File: src/rtl/mem_port_arbiter_if.sv
// Bus bundle between the fetch/memory-stage requesters, the arbiter and the
// downstream read/write bridge port.
interface mem_port_arbiter_if #(
  parameter int unsigned ADDR_W = 64,
  parameter int unsigned DATA_W = 64
);
  // Instruction-fetch requester
  logic              if_valid;
  logic [ADDR_W-1:0] if_addr;
  logic [1:0]        if_size;
  logic              if_kill;
  logic              if_ready;
  logic [DATA_W-1:0] if_rdata;
  logic [1:0]        if_resp;

  // Memory-stage requester
  logic              me_valid;
  logic              me_req;
  logic [ADDR_W-1:0] me_addr;
  logic [1:0]        me_size;
  logic [DATA_W-1:0] me_wdata;
  logic              me_ready;
  logic [DATA_W-1:0] me_rdata;
  logic [1:0]        me_resp;

  // Downstream bridge port
  logic              rw_valid;
  logic              rw_req;
  logic [ADDR_W-1:0] rw_addr;
  logic [1:0]        rw_size;
  logic [DATA_W-1:0] rw_w_data;
  logic              rw_ready;
  logic [DATA_W-1:0] rw_r_data;
  logic [1:0]        rw_resp;

  // Arbiter view
  modport slave (
    input  if_valid, if_addr, if_size, if_kill,
    output if_ready, if_rdata, if_resp,
    input  me_valid, me_req, me_addr, me_size, me_wdata,
    output me_ready, me_rdata, me_resp,
    output rw_valid, rw_req, rw_addr, rw_size, rw_w_data,
    input  rw_ready, rw_r_data, rw_resp
  );

  // Environment view (requesters plus bridge)
  modport master (
    output if_valid, if_addr, if_size, if_kill,
    input  if_ready, if_rdata, if_resp,
    output me_valid, me_req, me_addr, me_size, me_wdata,
    input  me_ready, me_rdata, me_resp,
    input  rw_valid, rw_req, rw_addr, rw_size, rw_w_data,
    output rw_ready, rw_r_data, rw_resp
  );
endinterface

File: src/rtl/mem_port_arbiter.sv
// Fixed-priority arbiter sharing one memory port between the memory stage
// (high priority) and instruction fetch; killed fetches are drained silently.
module mem_port_arbiter #(
  parameter int unsigned ADDR_W = 64,
  parameter int unsigned DATA_W = 64
) (
  input  logic              clock,
  input  logic              reset,
  mem_port_arbiter_if.slave bus
);

  localparam int unsigned SIZE_W   = 2;
  localparam logic        REQ_READ = 1'b0;

  typedef enum logic [1:0] {
    S_IDLE    = 2'd0,
    S_IF_GNT  = 2'd1,
    S_ME_GNT  = 2'd2,
    S_IF_DROP = 2'd3
  } state_e;

  state_e              state_q, state_d;
  logic                req_q,   req_d;
  logic [ADDR_W-1:0]   addr_q,  addr_d;
  logic [SIZE_W-1:0]   size_q,  size_d;
  logic [DATA_W-1:0]   wdata_q, wdata_d;

  // State and latched command registers
  always_ff @(posedge clock) begin
    if (reset) begin
      state_q <= S_IDLE;
      req_q   <= 1'b0;
      addr_q  <= '0;
      size_q  <= '0;
      wdata_q <= '0;
    end else begin
      state_q <= state_d;
      req_q   <= req_d;
      addr_q  <= addr_d;
      size_q  <= size_d;
      wdata_q <= wdata_d;
    end
  end

  // Grant selection and transaction tracking; command only latched in IDLE
  always_comb begin
    state_d = state_q;
    req_d   = req_q;
    addr_d  = addr_q;
    size_d  = size_q;
    wdata_d = wdata_q;

    case (state_q)
      S_IDLE: begin
        if (bus.me_valid) begin
          state_d = S_ME_GNT;
          req_d   = bus.me_req;
          addr_d  = ADDR_W'(bus.me_addr);
          size_d  = SIZE_W'(bus.me_size);
          wdata_d = DATA_W'(bus.me_wdata);
        end else if (bus.if_valid && !bus.if_kill) begin
          state_d = S_IF_GNT;
          req_d   = REQ_READ;
          addr_d  = ADDR_W'(bus.if_addr);
          size_d  = SIZE_W'(bus.if_size);
          wdata_d = '0;
        end
      end
      S_IF_GNT: begin
        if (bus.rw_ready) begin
          state_d = S_IDLE;
        end else if (bus.if_kill) begin
          state_d = S_IF_DROP;
        end
      end
      S_IF_DROP: begin
        if (bus.rw_ready) state_d = S_IDLE;
      end
      S_ME_GNT: begin
        if (bus.rw_ready) state_d = S_IDLE;
      end
      default: state_d = S_IDLE;
    endcase
  end

  // Downstream command comes straight from the latched registers
  assign bus.rw_valid  = (state_q != S_IDLE);
  assign bus.rw_req    = req_q;
  assign bus.rw_addr   = addr_q;
  assign bus.rw_size   = size_q;
  assign bus.rw_w_data = wdata_q;

  // Same-cycle completion; a kill in the completing cycle swallows the response
  assign bus.if_ready  = (state_q == S_IF_GNT) && bus.rw_ready && !bus.if_kill;
  assign bus.me_ready  = (state_q == S_ME_GNT) && bus.rw_ready;
  assign bus.if_rdata  = bus.rw_r_data;
  assign bus.if_resp   = bus.rw_resp;
  assign bus.me_rdata  = bus.rw_r_data;
  assign bus.me_resp   = bus.rw_resp;

endmodule

File: src/flat_wrapper.sv
// flat-port wrapper written by rule: the top's interface ports become plain ports
module mem_port_arbiter_flat 
#(
  parameter int unsigned ADDR_W = 64,
  parameter int unsigned DATA_W = 64
)
  (clock, reset, bus_if_valid, bus_if_addr, bus_if_size, bus_if_kill, bus_if_ready, bus_if_rdata, bus_if_resp, bus_me_valid, bus_me_req, bus_me_addr, bus_me_size, bus_me_wdata, bus_me_ready, bus_me_rdata, bus_me_resp, bus_rw_valid, bus_rw_req, bus_rw_addr, bus_rw_size, bus_rw_w_data, bus_rw_ready, bus_rw_r_data, bus_rw_resp);
  mem_port_arbiter_if #(.ADDR_W(ADDR_W), .DATA_W(DATA_W)) bus_i ();
  input  logic clock;
  input  logic reset;
  input wire logic [$bits(bus_i.if_valid)-1:0] bus_if_valid;
  input wire logic [$bits(bus_i.if_addr)-1:0] bus_if_addr;
  input wire logic [$bits(bus_i.if_size)-1:0] bus_if_size;
  input wire logic [$bits(bus_i.if_kill)-1:0] bus_if_kill;
  output wire logic [$bits(bus_i.if_ready)-1:0] bus_if_ready;
  output wire logic [$bits(bus_i.if_rdata)-1:0] bus_if_rdata;
  output wire logic [$bits(bus_i.if_resp)-1:0] bus_if_resp;
  input wire logic [$bits(bus_i.me_valid)-1:0] bus_me_valid;
  input wire logic [$bits(bus_i.me_req)-1:0] bus_me_req;
  input wire logic [$bits(bus_i.me_addr)-1:0] bus_me_addr;
  input wire logic [$bits(bus_i.me_size)-1:0] bus_me_size;
  input wire logic [$bits(bus_i.me_wdata)-1:0] bus_me_wdata;
  output wire logic [$bits(bus_i.me_ready)-1:0] bus_me_ready;
  output wire logic [$bits(bus_i.me_rdata)-1:0] bus_me_rdata;
  output wire logic [$bits(bus_i.me_resp)-1:0] bus_me_resp;
  output wire logic [$bits(bus_i.rw_valid)-1:0] bus_rw_valid;
  output wire logic [$bits(bus_i.rw_req)-1:0] bus_rw_req;
  output wire logic [$bits(bus_i.rw_addr)-1:0] bus_rw_addr;
  output wire logic [$bits(bus_i.rw_size)-1:0] bus_rw_size;
  output wire logic [$bits(bus_i.rw_w_data)-1:0] bus_rw_w_data;
  input wire logic [$bits(bus_i.rw_ready)-1:0] bus_rw_ready;
  input wire logic [$bits(bus_i.rw_r_data)-1:0] bus_rw_r_data;
  input wire logic [$bits(bus_i.rw_resp)-1:0] bus_rw_resp;
  assign bus_i.if_valid = bus_if_valid;
  assign bus_i.if_addr = bus_if_addr;
  assign bus_i.if_size = bus_if_size;
  assign bus_i.if_kill = bus_if_kill;
  assign bus_if_ready = bus_i.if_ready;
  assign bus_if_rdata = bus_i.if_rdata;
  assign bus_if_resp = bus_i.if_resp;
  assign bus_i.me_valid = bus_me_valid;
  assign bus_i.me_req = bus_me_req;
  assign bus_i.me_addr = bus_me_addr;
  assign bus_i.me_size = bus_me_size;
  assign bus_i.me_wdata = bus_me_wdata;
  assign bus_me_ready = bus_i.me_ready;
  assign bus_me_rdata = bus_i.me_rdata;
  assign bus_me_resp = bus_i.me_resp;
  assign bus_rw_valid = bus_i.rw_valid;
  assign bus_rw_req = bus_i.rw_req;
  assign bus_rw_addr = bus_i.rw_addr;
  assign bus_rw_size = bus_i.rw_size;
  assign bus_rw_w_data = bus_i.rw_w_data;
  assign bus_i.rw_ready = bus_rw_ready;
  assign bus_i.rw_r_data = bus_rw_r_data;
  assign bus_i.rw_resp = bus_rw_resp;
  mem_port_arbiter #(.ADDR_W(ADDR_W), .DATA_W(DATA_W)) u_core (.clock(clock), .reset(reset), .bus(bus_i));
endmodule
File: config.mk
export PLATFORM = ihp-sg13g2
export DESIGN_NAME = mem_port_arbiter_flat
export DESIGN_NICKNAME = d
export VERILOG_FILES = /design/src/rtl/mem_port_arbiter_if.sv /design/src/rtl/mem_port_arbiter.sv /design/src/flat_wrapper.sv
export SDC_FILE = /design/constraint.sdc
export NUM_CORES = 1
export LEC_CHECK = 0
export ABC_AREA = 1
export BUFFER_PORTS_ARGS = -buffer_cell sg13g2_buf_2
export CAP_MARGIN = 20
export CORE_MARGIN = 25
export CORE_UTILIZATION = 40
export CTS_CLUSTER_DIAMETER = 30
export DETAILED_ROUTE_END_ITERATION = 8
export HOLD_SLACK_MARGIN = 0.03
export PLACE_DENSITY = 0.75
export SYNTH_ARGS = -nofsm -noshare
export SYNTH_HDL_FRONTEND = slang
export SYNTH_SLANG_ARGS = --single-unit
File: constraint.sdc
create_clock -name clock -period 2.2 [get_ports clock]
set_clock_uncertainty 0.2 [all_clocks]
set_input_delay 0 -clock clock [delete_from_list [all_inputs] [get_ports clock]]
set_output_delay 0 -clock clock [all_outputs]
set_load 0.005 [all_outputs]
==> run summary, run 1 <==
ANT cells: 0
Row cnt: 47
Register bit total from synthesis: 133
Minimum clock period: 2.30 ns
Chip width: 232 um
FMAX: 434 MHz
Dpl ws: 0.553 ns
Failing checks: max-fanout violations, negative setup slack
Metal3 wire len: 24000 um
CORE AREA: 32200 um^2
CP startpoint kind: input pin
Final hold violations: 0
WL/cell: 36.8 um
# DRC: 0
Critical path's largest stage delay: 0.41 ns
Total GRT Usage: 12.0%
Fin crit share: 105%
CTS tree: built
Starting DRT DRC Count: 1101
CP Data Required Time: 2.24 ns
Clock H-tree levels: 5
Vias per cell: 6.01
Root Buffer: buf_8
Total Power Consumption: 9.10 mW
Multi-input combinational cell area: 4950 um^2
Status: finished, violations left
Slack of the critical path: -0.103 ns
Skew-Pair Late Insertion Delay: 0.37 ns
Count of mapped cells out of synthesis: 897
Clk sinks: 133
Worst-path fanout max: 8
Yosys top cell area share: 49.1%
Cell Pwr Density: 370 nW/um^2
Least-Margin Pin Slew: 0.223 ns
Pin count of the biggest net entering global routing: 17
Mapped cell area: 13300 um^2
Total Wirelength: 63800 um
Synth cell types: 18
Hold_ws: 0.0203 ns
Slew Limit Fails: 0
Cell chain of the critical path: buf_2, buf_2, buf_1, buf_1, buf_1, buf_2, a21oi_1, dlygate4sd3_1, nand2b_1, dlygate4sd3_1, a21oi_1, dlygate4sd3_1
Initial antenna violation count: 0
Slowest cell on the critical path: dlygate4sd3_1
Layout Utilization: 76.2%
Worst Setup End Kind: flip-flop
Max-fanout violation count: 1
Worst EP arrival: 2.34 ns
Buf/Inv on CP: 9
Max-cap violations: 0
Largest delay share family, worst path: buffers and inverters
Share of layout cells above drive strength 1: 24.1%
Initial Utilization: 41.2%
Post-synthesis sequential area ratio: 49.1%
Drt pass-1 iters: 5
Ys Warns: 1
Vias in the first global route: 8934
Max_slew headroom: 91.1%
# fillers: 1149
Num CTS Buffers: 49
CTS Buffer Depth: 3
Final Setup Violations: 2
DRT antenna net count: 0
Mean post-synth cell area: 14.8 um^2
N_taps: 0
# IOs: 535
Kind of critical path: input pin to flip-flop
Synth area leaders: dfrbpq_1 (49%), a21oi_1 (13%), nand3_1 (9.2%)
WL Metal2: 33100 um
Grt total ovfl: 0
Min-Delay Path Class: input pin to flip-flop
Max IR drop VDD: 6.79 mV
Clk slew on worst S/H paths: 0.02 ns
Port bufs: 336
Via count: 10400
LEAKAGE: 783 nW
Area added between synthesis and finish: 85.3%
Final HPWL DP: 32800 um
Placer's final routability congestion estimate: 0.602
Area of the die: 53900 um^2
Die height: 232 um
First-pass GRT wire length: 71900 um
Nets: 1998
Dominant cell type by area after synthesis: dfrbpq_1
Metal4 routed WL: 6650 um
Reg area: 6520 um^2
flip-flops by register name (all words and copies together), names as in the netlist:
name / flops
u_core.bus.rw_addr: 64
u_core.bus.rw_req: 1
u_core.bus.rw_size: 2
u_core.bus.rw_w_data: 64
u_core.state_q: 2
synthesized netlist by cell type:
cell type	n
nor2b_1	68
inv_1	7
nand2b_1	47
buf_4	2
tiehi	1
nand3_1	135
a21oi_1	197
buf_1	167
nor2_2	1
buf_2	25
nand2_2	1
nand2_1	75
inv_2	1
nand2b_2	19
buf_8	12
nor3_1	4
nor2_1	2
dfrbpq_1	133
final cells by class:
class	count	area share, %
repair buffers	855	43.0
flip-flops and latches	133	26.5
multi-input cells	549	20.1
clock buffers	49	6.12
tie cells	133	3.93
inverters	8	0.185
clock inverters	5	0.111
routing by layer:
metal	global-route usage, %	share of wire (%)
Metal2	30.6	52
Metal3	17.4	38
Metal4	1.40	10
Metal5	0.0447	0.081
layout by cell type, fill, tap and decap left out:
master,netlist,layout
dlygate4sd3_1,0,412
buf_2,25,345
a21oi_1,197,197
nand3_1,135,135
dfrbpq_1,133,133
tiehi,1,133
buf_1,167,98
nand2_1,75,74
nor2b_1,68,68
nand2b_1,47,47
buf_8,12,33
nand2b_2,19,19
buf_16,0,16
inv_1,7,12
nor3_1,4,4
nand2_2,1,2
nor2_1,2,2
nor2_2,1,1
inv_2,1,1
where the power goes:
| group | switching (mW) | internal (mW) | total [mW] |
|---|---|---|---|
| registers | 0.130 | 3.69 | 3.82 |
| clock network | 1.00 | 2.16 | 3.16 |
| logic | 0.995 | 1.12 | 2.11 |
worst register-to-register path: cells and delay by family, from the launching register on:
kind,cells,stage delay [ns]
DFF,1,0.21
AOI/OAI and AO/OA,1,0.10
and+or+nand+nor,4,0.54
buffers and inverters,3,1.01
what timing repair did:
action	CTS	global route
setup endpoints to repair	0	12
gates resized for setup	0	4
hold buffers	265	147
setup buffers	0	0
endpoints found under the hold margin	265	168
stage by stage:
stage	cells	setup TNS (ns)	instance area [um^2]
after CTS	1585	0	22200
after global routing	1732	-0.357	24600
after detailed placement	1266	0	16300
after global placement	1266	0	16300
final	1732	-0.129	24600
after floorplan	1029	0	14200
final timing paths:
| kind | startpoint | endpoint | slack (ns) | depth (start not counted) |
|---|---|---|---|---|
| worst min register to register | u_core.bus.rw_w_data[12]$_SDFFE_PP0P_ | u_core.bus.rw_w_data[12]$_SDFFE_PP0P_ | 0.11 | 2 |
| worst min-delay path | bus_me_valid | u_core.bus.rw_w_data[27]$_SDFFE_PP0P_ | 0.02 | 5 |
| worst max register to register | u_core.state_q[1]$_SDFFE_PP0P_ | u_core.bus.rw_addr[11]$_SDFFE_PP0P_ | 0.01 | 8 |
| worst max-delay path | bus_me_valid | u_core.bus.rw_addr[11]$_SDFFE_PP0P_ | -0.10 | 12 |
logic make-up (layout without fill, tap and decap cells):
logic type,count (synthesis),count (layout),synth area share [%]
other,1,133,0.0547
and+or+nand+nor,352,352,23.8
buffers and inverters,214,917,13.5
DFF,133,133,49.1
AOI/OAI and AO/OA,197,197,13.5
Note: power is estimated with default switching activity, not from simulation.
==> run 2: changes to the inputs <==
- CAP_MARGIN: 20 -> 10
- CORE_UTILIZATION: 40 -> 25
- PLACE_DENSITY: 0.75 -> not set
==> run summary, run 2 (synthesis gave the netlist of run 1 again) <==
Max IR drop VDD: 6.58 mV (-3.1%)
Pin count of the biggest net entering global routing: 17 (unchanged)
Port bufs: 336 (unchanged)
ANT cells: 0 (unchanged)
Kind of critical path: flip-flop to flip-flop
Max-cap violations: 0 (unchanged)
Status: finished, violations left
Vias in the first global route: 8796 (-1.5%)
Initial Utilization: 25.4% (-16 points)
Final Setup Violations: 0 (-2)
Cell chain of the critical path: nor2_2, nand3_1, buf_1, buf_1, buf_1, nand3_1, a21oi_1, dlygate4sd3_1
Max_slew headroom: 90.5% (-0.64 points)
Root Buffer: buf_8
Critical path's largest stage delay: 0.41 ns (about the same)
Min-Delay Path Class: input pin to flip-flop
Starting DRT DRC Count: 717 (-35%)
WL/cell: 32.6 um (-11%)
Hold depth: 6 (+1)
Total Wirelength: 55000 um (-14%)
Vias per cell: 5.41 (-9.9%)
Total Power Consumption: 8.79 mW (-3.4%)
Num CTS Buffers: 49 (unchanged)
Slew Limit Fails: 0 (unchanged)
Row cnt: 60 (+28%)
CTS Buffer Depth: 3 (unchanged)
Skew-Pair Late Insertion Delay: 0.36 ns (about the same)
Grt total ovfl: 0 (unchanged)
Die height: 280 um (+21%)
DRT antenna net count: 0 (unchanged)
Nets: 1952 (-2.3%)
Max-fanout violation count: 1 (unchanged)
CP Data Required Time: 2.25 ns (about the same)
Final hold violations: 0 (unchanged)
Via count: 9129 (-12%)
Fin crit share: 91.1% (-14 points)
Commonest non-fill, non-tap cells in the layout: dlygate4sd3_1 (356), buf_2 (343), a21oi_1 (197)
Slowest cell on the critical path: dlygate4sd3_1
# IOs: 535 (unchanged)
LEAKAGE: 2010 nW (+160%)
Final HPWL DP: 35000 um (+6.8%)
Chip width: 280 um (+21%)
Area added between synthesis and finish: 78.9%
R2R cell count: 8 (unchanged)
CTS tree: built
Clk sinks: 133 (unchanged)
N_taps: 0 (unchanged)
FMAX: 499 MHz (+15%)
Most common cell after layout, fill and taps aside: dlygate4sd3_1
Drt pass-1 iters: 4 (-1)
RSZ-0062 raised after global routing: no
First-pass GRT wire length: 69200 um (-3.9%)
Most frequent CP cell: buf_1
Final sum of negative setup slack: 0 ns (+0.129 ns)
Failing checks: max-fanout violations
Placer's final routability congestion estimate: 0.589 (-2.2%)
Clk slew on worst S/H paths: 0.03 ns (about the same)
Worst-path fanout max: 8 (unchanged)
Least-Margin Pin Slew: 0.239 ns (+0.0161 ns)
Initial antenna violation count: 0 (unchanged)
CP startpoint kind: flip-flop
CORE AREA: 52100 um^2 (+62%)
Total GRT Usage: 7.93% (-4.0 points)
Minimum clock period: 2.00 ns (-0.300 ns)
Cell Pwr Density: 370 nW/um^2 (about the same)
Layout Utilization: 45.5% (-31 points)
Share of layout cells above drive strength 1: 24.7% (+0.60 points)
Area of the die: 78600 um^2 (+46%)
# DRC: 0 (unchanged)
Clock H-tree levels: 5 (unchanged)
Worst EP arrival: 2.05 ns (-0.29 ns)
Worst Setup End Kind: flip-flop
[run 2: worst max-delay path: cells and delay by family (launching register included)]
kind	cells	cell delay, ns
AO/OA/AOI/OAI	1	0.08
AND/OR/NAND/NOR	3	0.41
buffers and inverters	4	0.99
flip-flops	1	0.21
[run 2: timing repair]
item	in CTS	in global routing
setup buffers	0	3
resized for setup	0	1
setup endpoints to repair	0	1
hold buffers	267	89
endpoints found under the hold margin	265	142
[run 2: metal layers]
layer	up-vias	wire length [um]	global-route usage [%]
Metal1	4414	-	-
Metal4	10	3560	1.10
Metal2	4301	29900	19.5
Metal3	404	21500	11.8
Metal5	-	74	0.220
[run 2: stage by stage]
| step | hold slack, ns | setup WS [ns] | instances | instance area (um^2) |
|---|---|---|---|---|
| after floorplan | -0.147 | 1.09 | 1029 | 14200 |
| after global placement | -0.200 | 0.589 | 1273 | 16400 |
| after detailed placement | -0.200 | 0.526 | 1273 | 16400 |
| after CTS | -0.235 | 0.211 | 1594 | 22300 |
| after global routing | 0.0539 | 0.126 | 1686 | 23700 |
| final | 0.0116 | 0.197 | 1686 | 23700 |
[run 2: power breakdown]
part	switching (mW)	internal, mW
registers	0.114	3.69
clock network	0.931	2.16
logic	0.902	0.988
[run 2: final timing paths]
check | start | endpoint | slack (ns)
worst min-delay path | bus_me_valid | u_core.bus.rw_w_data[40]$_SDFFE_PP0P_ | 0.01
worst max register to register | u_core.state_q[1]$_SDFFE_PP0P_ | u_core.bus.rw_w_data[16]$_SDFFE_PP0P_ | 0.20
worst max-delay path | u_core.state_q[1]$_SDFFE_PP0P_ | u_core.bus.rw_w_data[16]$_SDFFE_PP0P_ | 0.20
worst min register to register | u_core.bus.rw_w_data[23]$_SDFFE_PP0P_ | u_core.bus.rw_w_data[23]$_SDFFE_PP0P_ | 0.10
[run 2: final cells by class]
| cell class | instances | area (um^2) |
|---|---|---|
| clock buffer | 49 | 1500 |
| fill | 2976 | 28400 |
| sequential | 133 | 6520 |
| multi-input combinational | 549 | 4950 |
| timing repair buffer | 809 | 9730 |
| clock inverter | 5 | 27.2 |
| inverter | 8 | 45.4 |
| tie | 133 | 965 |
==> run 3: changes to the inputs <==
- CORE_ASPECT_RATIO: not set -> 1.75
==> run summary, run 3 (synthesis gave the netlist of run 1 again) <==
# DRC: 0 (unchanged)
Final hold violations: 0 (unchanged)
CP startpoint: u_core.state_q[1]$_SDFFE_PP0P_
Area added between synthesis and finish: 78.6%
Largest delay share family, worst path: buffers and inverters
Resized Gates After CTS: 0 (unchanged)
Post-DP Area: 16400 um^2 (+0.47%)
Drt pass-1 iters: 4 (unchanged)
Final sum of negative setup slack: 0 ns (unchanged)
Metal3 wire len: 24700 um (+15%)
Via count: 8611 (-5.7%)
WL Metal2: 26300 um (-12%)
RR Startpoint: u_core.state_q[1]$_SDFFE_PP0P_
Area of the die: 79500 um^2 (+1.2%)
Vias in the first global route: 8654 (-1.6%)
Status: finished, violations left
RSZ-0062 raised after global routing: no
Hold Path Sink: u_core.state_q[1]$_SDFFE_PP0P_
CP Data Required Time: 2.17 ns (-0.08 ns)
Initial antenna violation count: 0 (unchanged)
Hold-fix buffers at CTS: 267 (unchanged)
Layout Utilization: 45.2% (-0.31 points)
Critical path's largest stage delay: 0.38 ns (-0.03 ns)
Placer's final routability congestion estimate: 0.578 (-1.8%)
Cell Pwr Density: 421 nW/um^2 (+14%)
Grt total ovfl: 0 (unchanged)
FMAX: 485 MHz (-2.9%)
# Post-CTS Setup Buffers: 0 (unchanged)
WL/cell: 32.1 um (-1.7%)
Clk sinks: 133 (unchanged)
CORE AREA: 52400 um^2 (+0.49%)
Max IR drop VDD: 7.45 mV (+13%)
Worst Setup End Kind: flip-flop
Multi-input combinational cell area: 4950 um^2 (about the same)
Row cnt: 80 (+33%)
Buf/Inv on CP: 5 (+1)
CP startpoint kind: flip-flop
Starting DRT DRC Count: 494 (-31%)
Metal4 routed WL: 1370 um (-62%)
Nets: 1900 (-2.7%)
Clock H-tree levels: 5 (unchanged)
Worst reg-to-reg setup slack: 0.14 ns (-0.06 ns)
Slowest cell on the critical path: dlygate4sd3_1
R2R cell count: 9 (+1)
Pin count of the biggest net entering global routing: 17 (unchanged)
Port bufs: 336 (unchanged)
Max_slew headroom: 90.2% (-0.24 points)
Most common cell after layout, fill and taps aside: buf_2
Failing checks: max-fanout violations
Reg area: 6520 um^2 (unchanged)
Slew Limit Fails: 0 (unchanged)
RR Endpoint: u_core.bus.rw_w_data[20]$_SDFFE_PP0P_
Total GRT Usage: 8.32% (+0.39 points)
Skew-Pair Late Insertion Delay: 0.29 ns (-0.07 ns)
Fin crit share: 93.8% (+2.7 points)
Non-Filler Cell Area, Final: 23700 um^2 (-0.20%)
Kind of critical path: flip-flop to flip-flop
CTS tree: built
Initial Utilization: 25.3% (-0.12 points)
CTS Buffer Depth: 3 (unchanged)
# IOs: 535 (unchanged)
Minimum clock period: 2.06 ns (+0.0604 ns)
Least-Margin Pin Slew: 0.245 ns (+0.00598 ns)
Clk slew on worst S/H paths: 0.02 ns (about the same)
First-pass GRT wire length: 72400 um (+4.7%)
Max-fanout violation count: 1 (unchanged)
N_taps: 0 (unchanged)
HP Start: bus_if_kill
Final Setup Violations: 0 (unchanged)
Max-cap violations: 0 (unchanged)
LEAKAGE: 2050 nW (+1.9%)
Num CTS Buffers: 49 (unchanged)
DRT antenna net count: 0 (unchanged)
# fillers: 2961 (-0.50%)
Hold depth: 8 (+2)
Worst-path fanout max: 8 (unchanged)
Vias per cell: 5.27 (-2.7%)
Commonest non-fill, non-tap cells in the layout: buf_2 (350), dlygate4sd3_1 (306), a21oi_1 (197)
Total Power Consumption: 9.98 mW (+14%)
Cell chain of the critical path: nor2_2, nand2_1, buf_4, buf_2, buf_2, buf_1, nand3_1, a21oi_1, dlygate4sd3_1
Root Buffer: buf_16
Most frequent CP cell: buf_2
Chip width: 224 um (-20%)
Die height: 355 um (+27%)
ANT cells: 0 (unchanged)
Share of layout cells above drive strength 1: 26.1% (+1.4 points)
Min-Delay Path Class: input pin to flip-flop
Total Wirelength: 52400 um (-4.7%)
Worst EP arrival: 2.04 ns (about the same)
Final HPWL DP: 34700 um (-0.86%)
[run 3: worst max-delay path by stage]
stage / endpoint / slack (ns) / cells after the start
after floorplan: u_core.bus.rw_addr[21]$_SDFFE_PP0P_ / 1.09 / 8
after global placement: u_core.bus.rw_w_data[6]$_SDFFE_PP0P_ / 0.63 / 7
after detailed placement: u_core.bus.rw_w_data[6]$_SDFFE_PP0P_ / 0.56 / 7
after CTS: u_core.bus.rw_w_data[7]$_SDFFE_PP0P_ / 0.20 / 8
after global routing: u_core.bus.rw_w_data[7]$_SDFFE_PP0P_ / 0.05 / 8
final: u_core.bus.rw_w_data[20]$_SDFFE_PP0P_ / 0.14 / 9
[run 3: cell type report]
class,count,area share (%)
tie,133,4.07
clock buffer,49,9.38
multi-input combinational,549,20.9
inverter,8,0.191
sequential,133,27.5
timing repair buffer,757,37.9
clock inverter,5,0.115
[run 3: layer usage]
layer   GRT usage, %  up-vias  part of all wire [%]
Metal2          19.9     4050                    50
Metal4         0.147        2                   2.6
Metal1             -     4314                     -
Metal5             0        -                0.0019
Metal3          13.8      245                    47
[run 3: report_power, final]
part / internal, mW / switching [mW] / total, mW
Combinational: 0.956 / 0.881 / 1.84
Sequential: 3.69 / 0.109 / 3.80
Clock: 3.23 / 1.11 / 4.33
Total: 7.88 / 2.10 / 9.98
[run 3: tightest hold or removal path, delay by kind of cell]
family,cells,cell delay (ns)
simple gates,6,0.38
buf+inv,2,0.10
[run 3: metrics by stage]
| step | setup WS (ns) | hold WS, ns | cells |
|---|---|---|---|
| finish | 0.136 | 0.0306 | 1634 |
| global placement | 0.634 | -0.200 | 1273 |
| detailed placement | 0.559 | -0.200 | 1274 |
| global route | 0.0462 | 0.0415 | 1634 |
| CTS | 0.196 | -0.196 | 1595 |
| floorplan | 1.09 | -0.147 | 1029 |
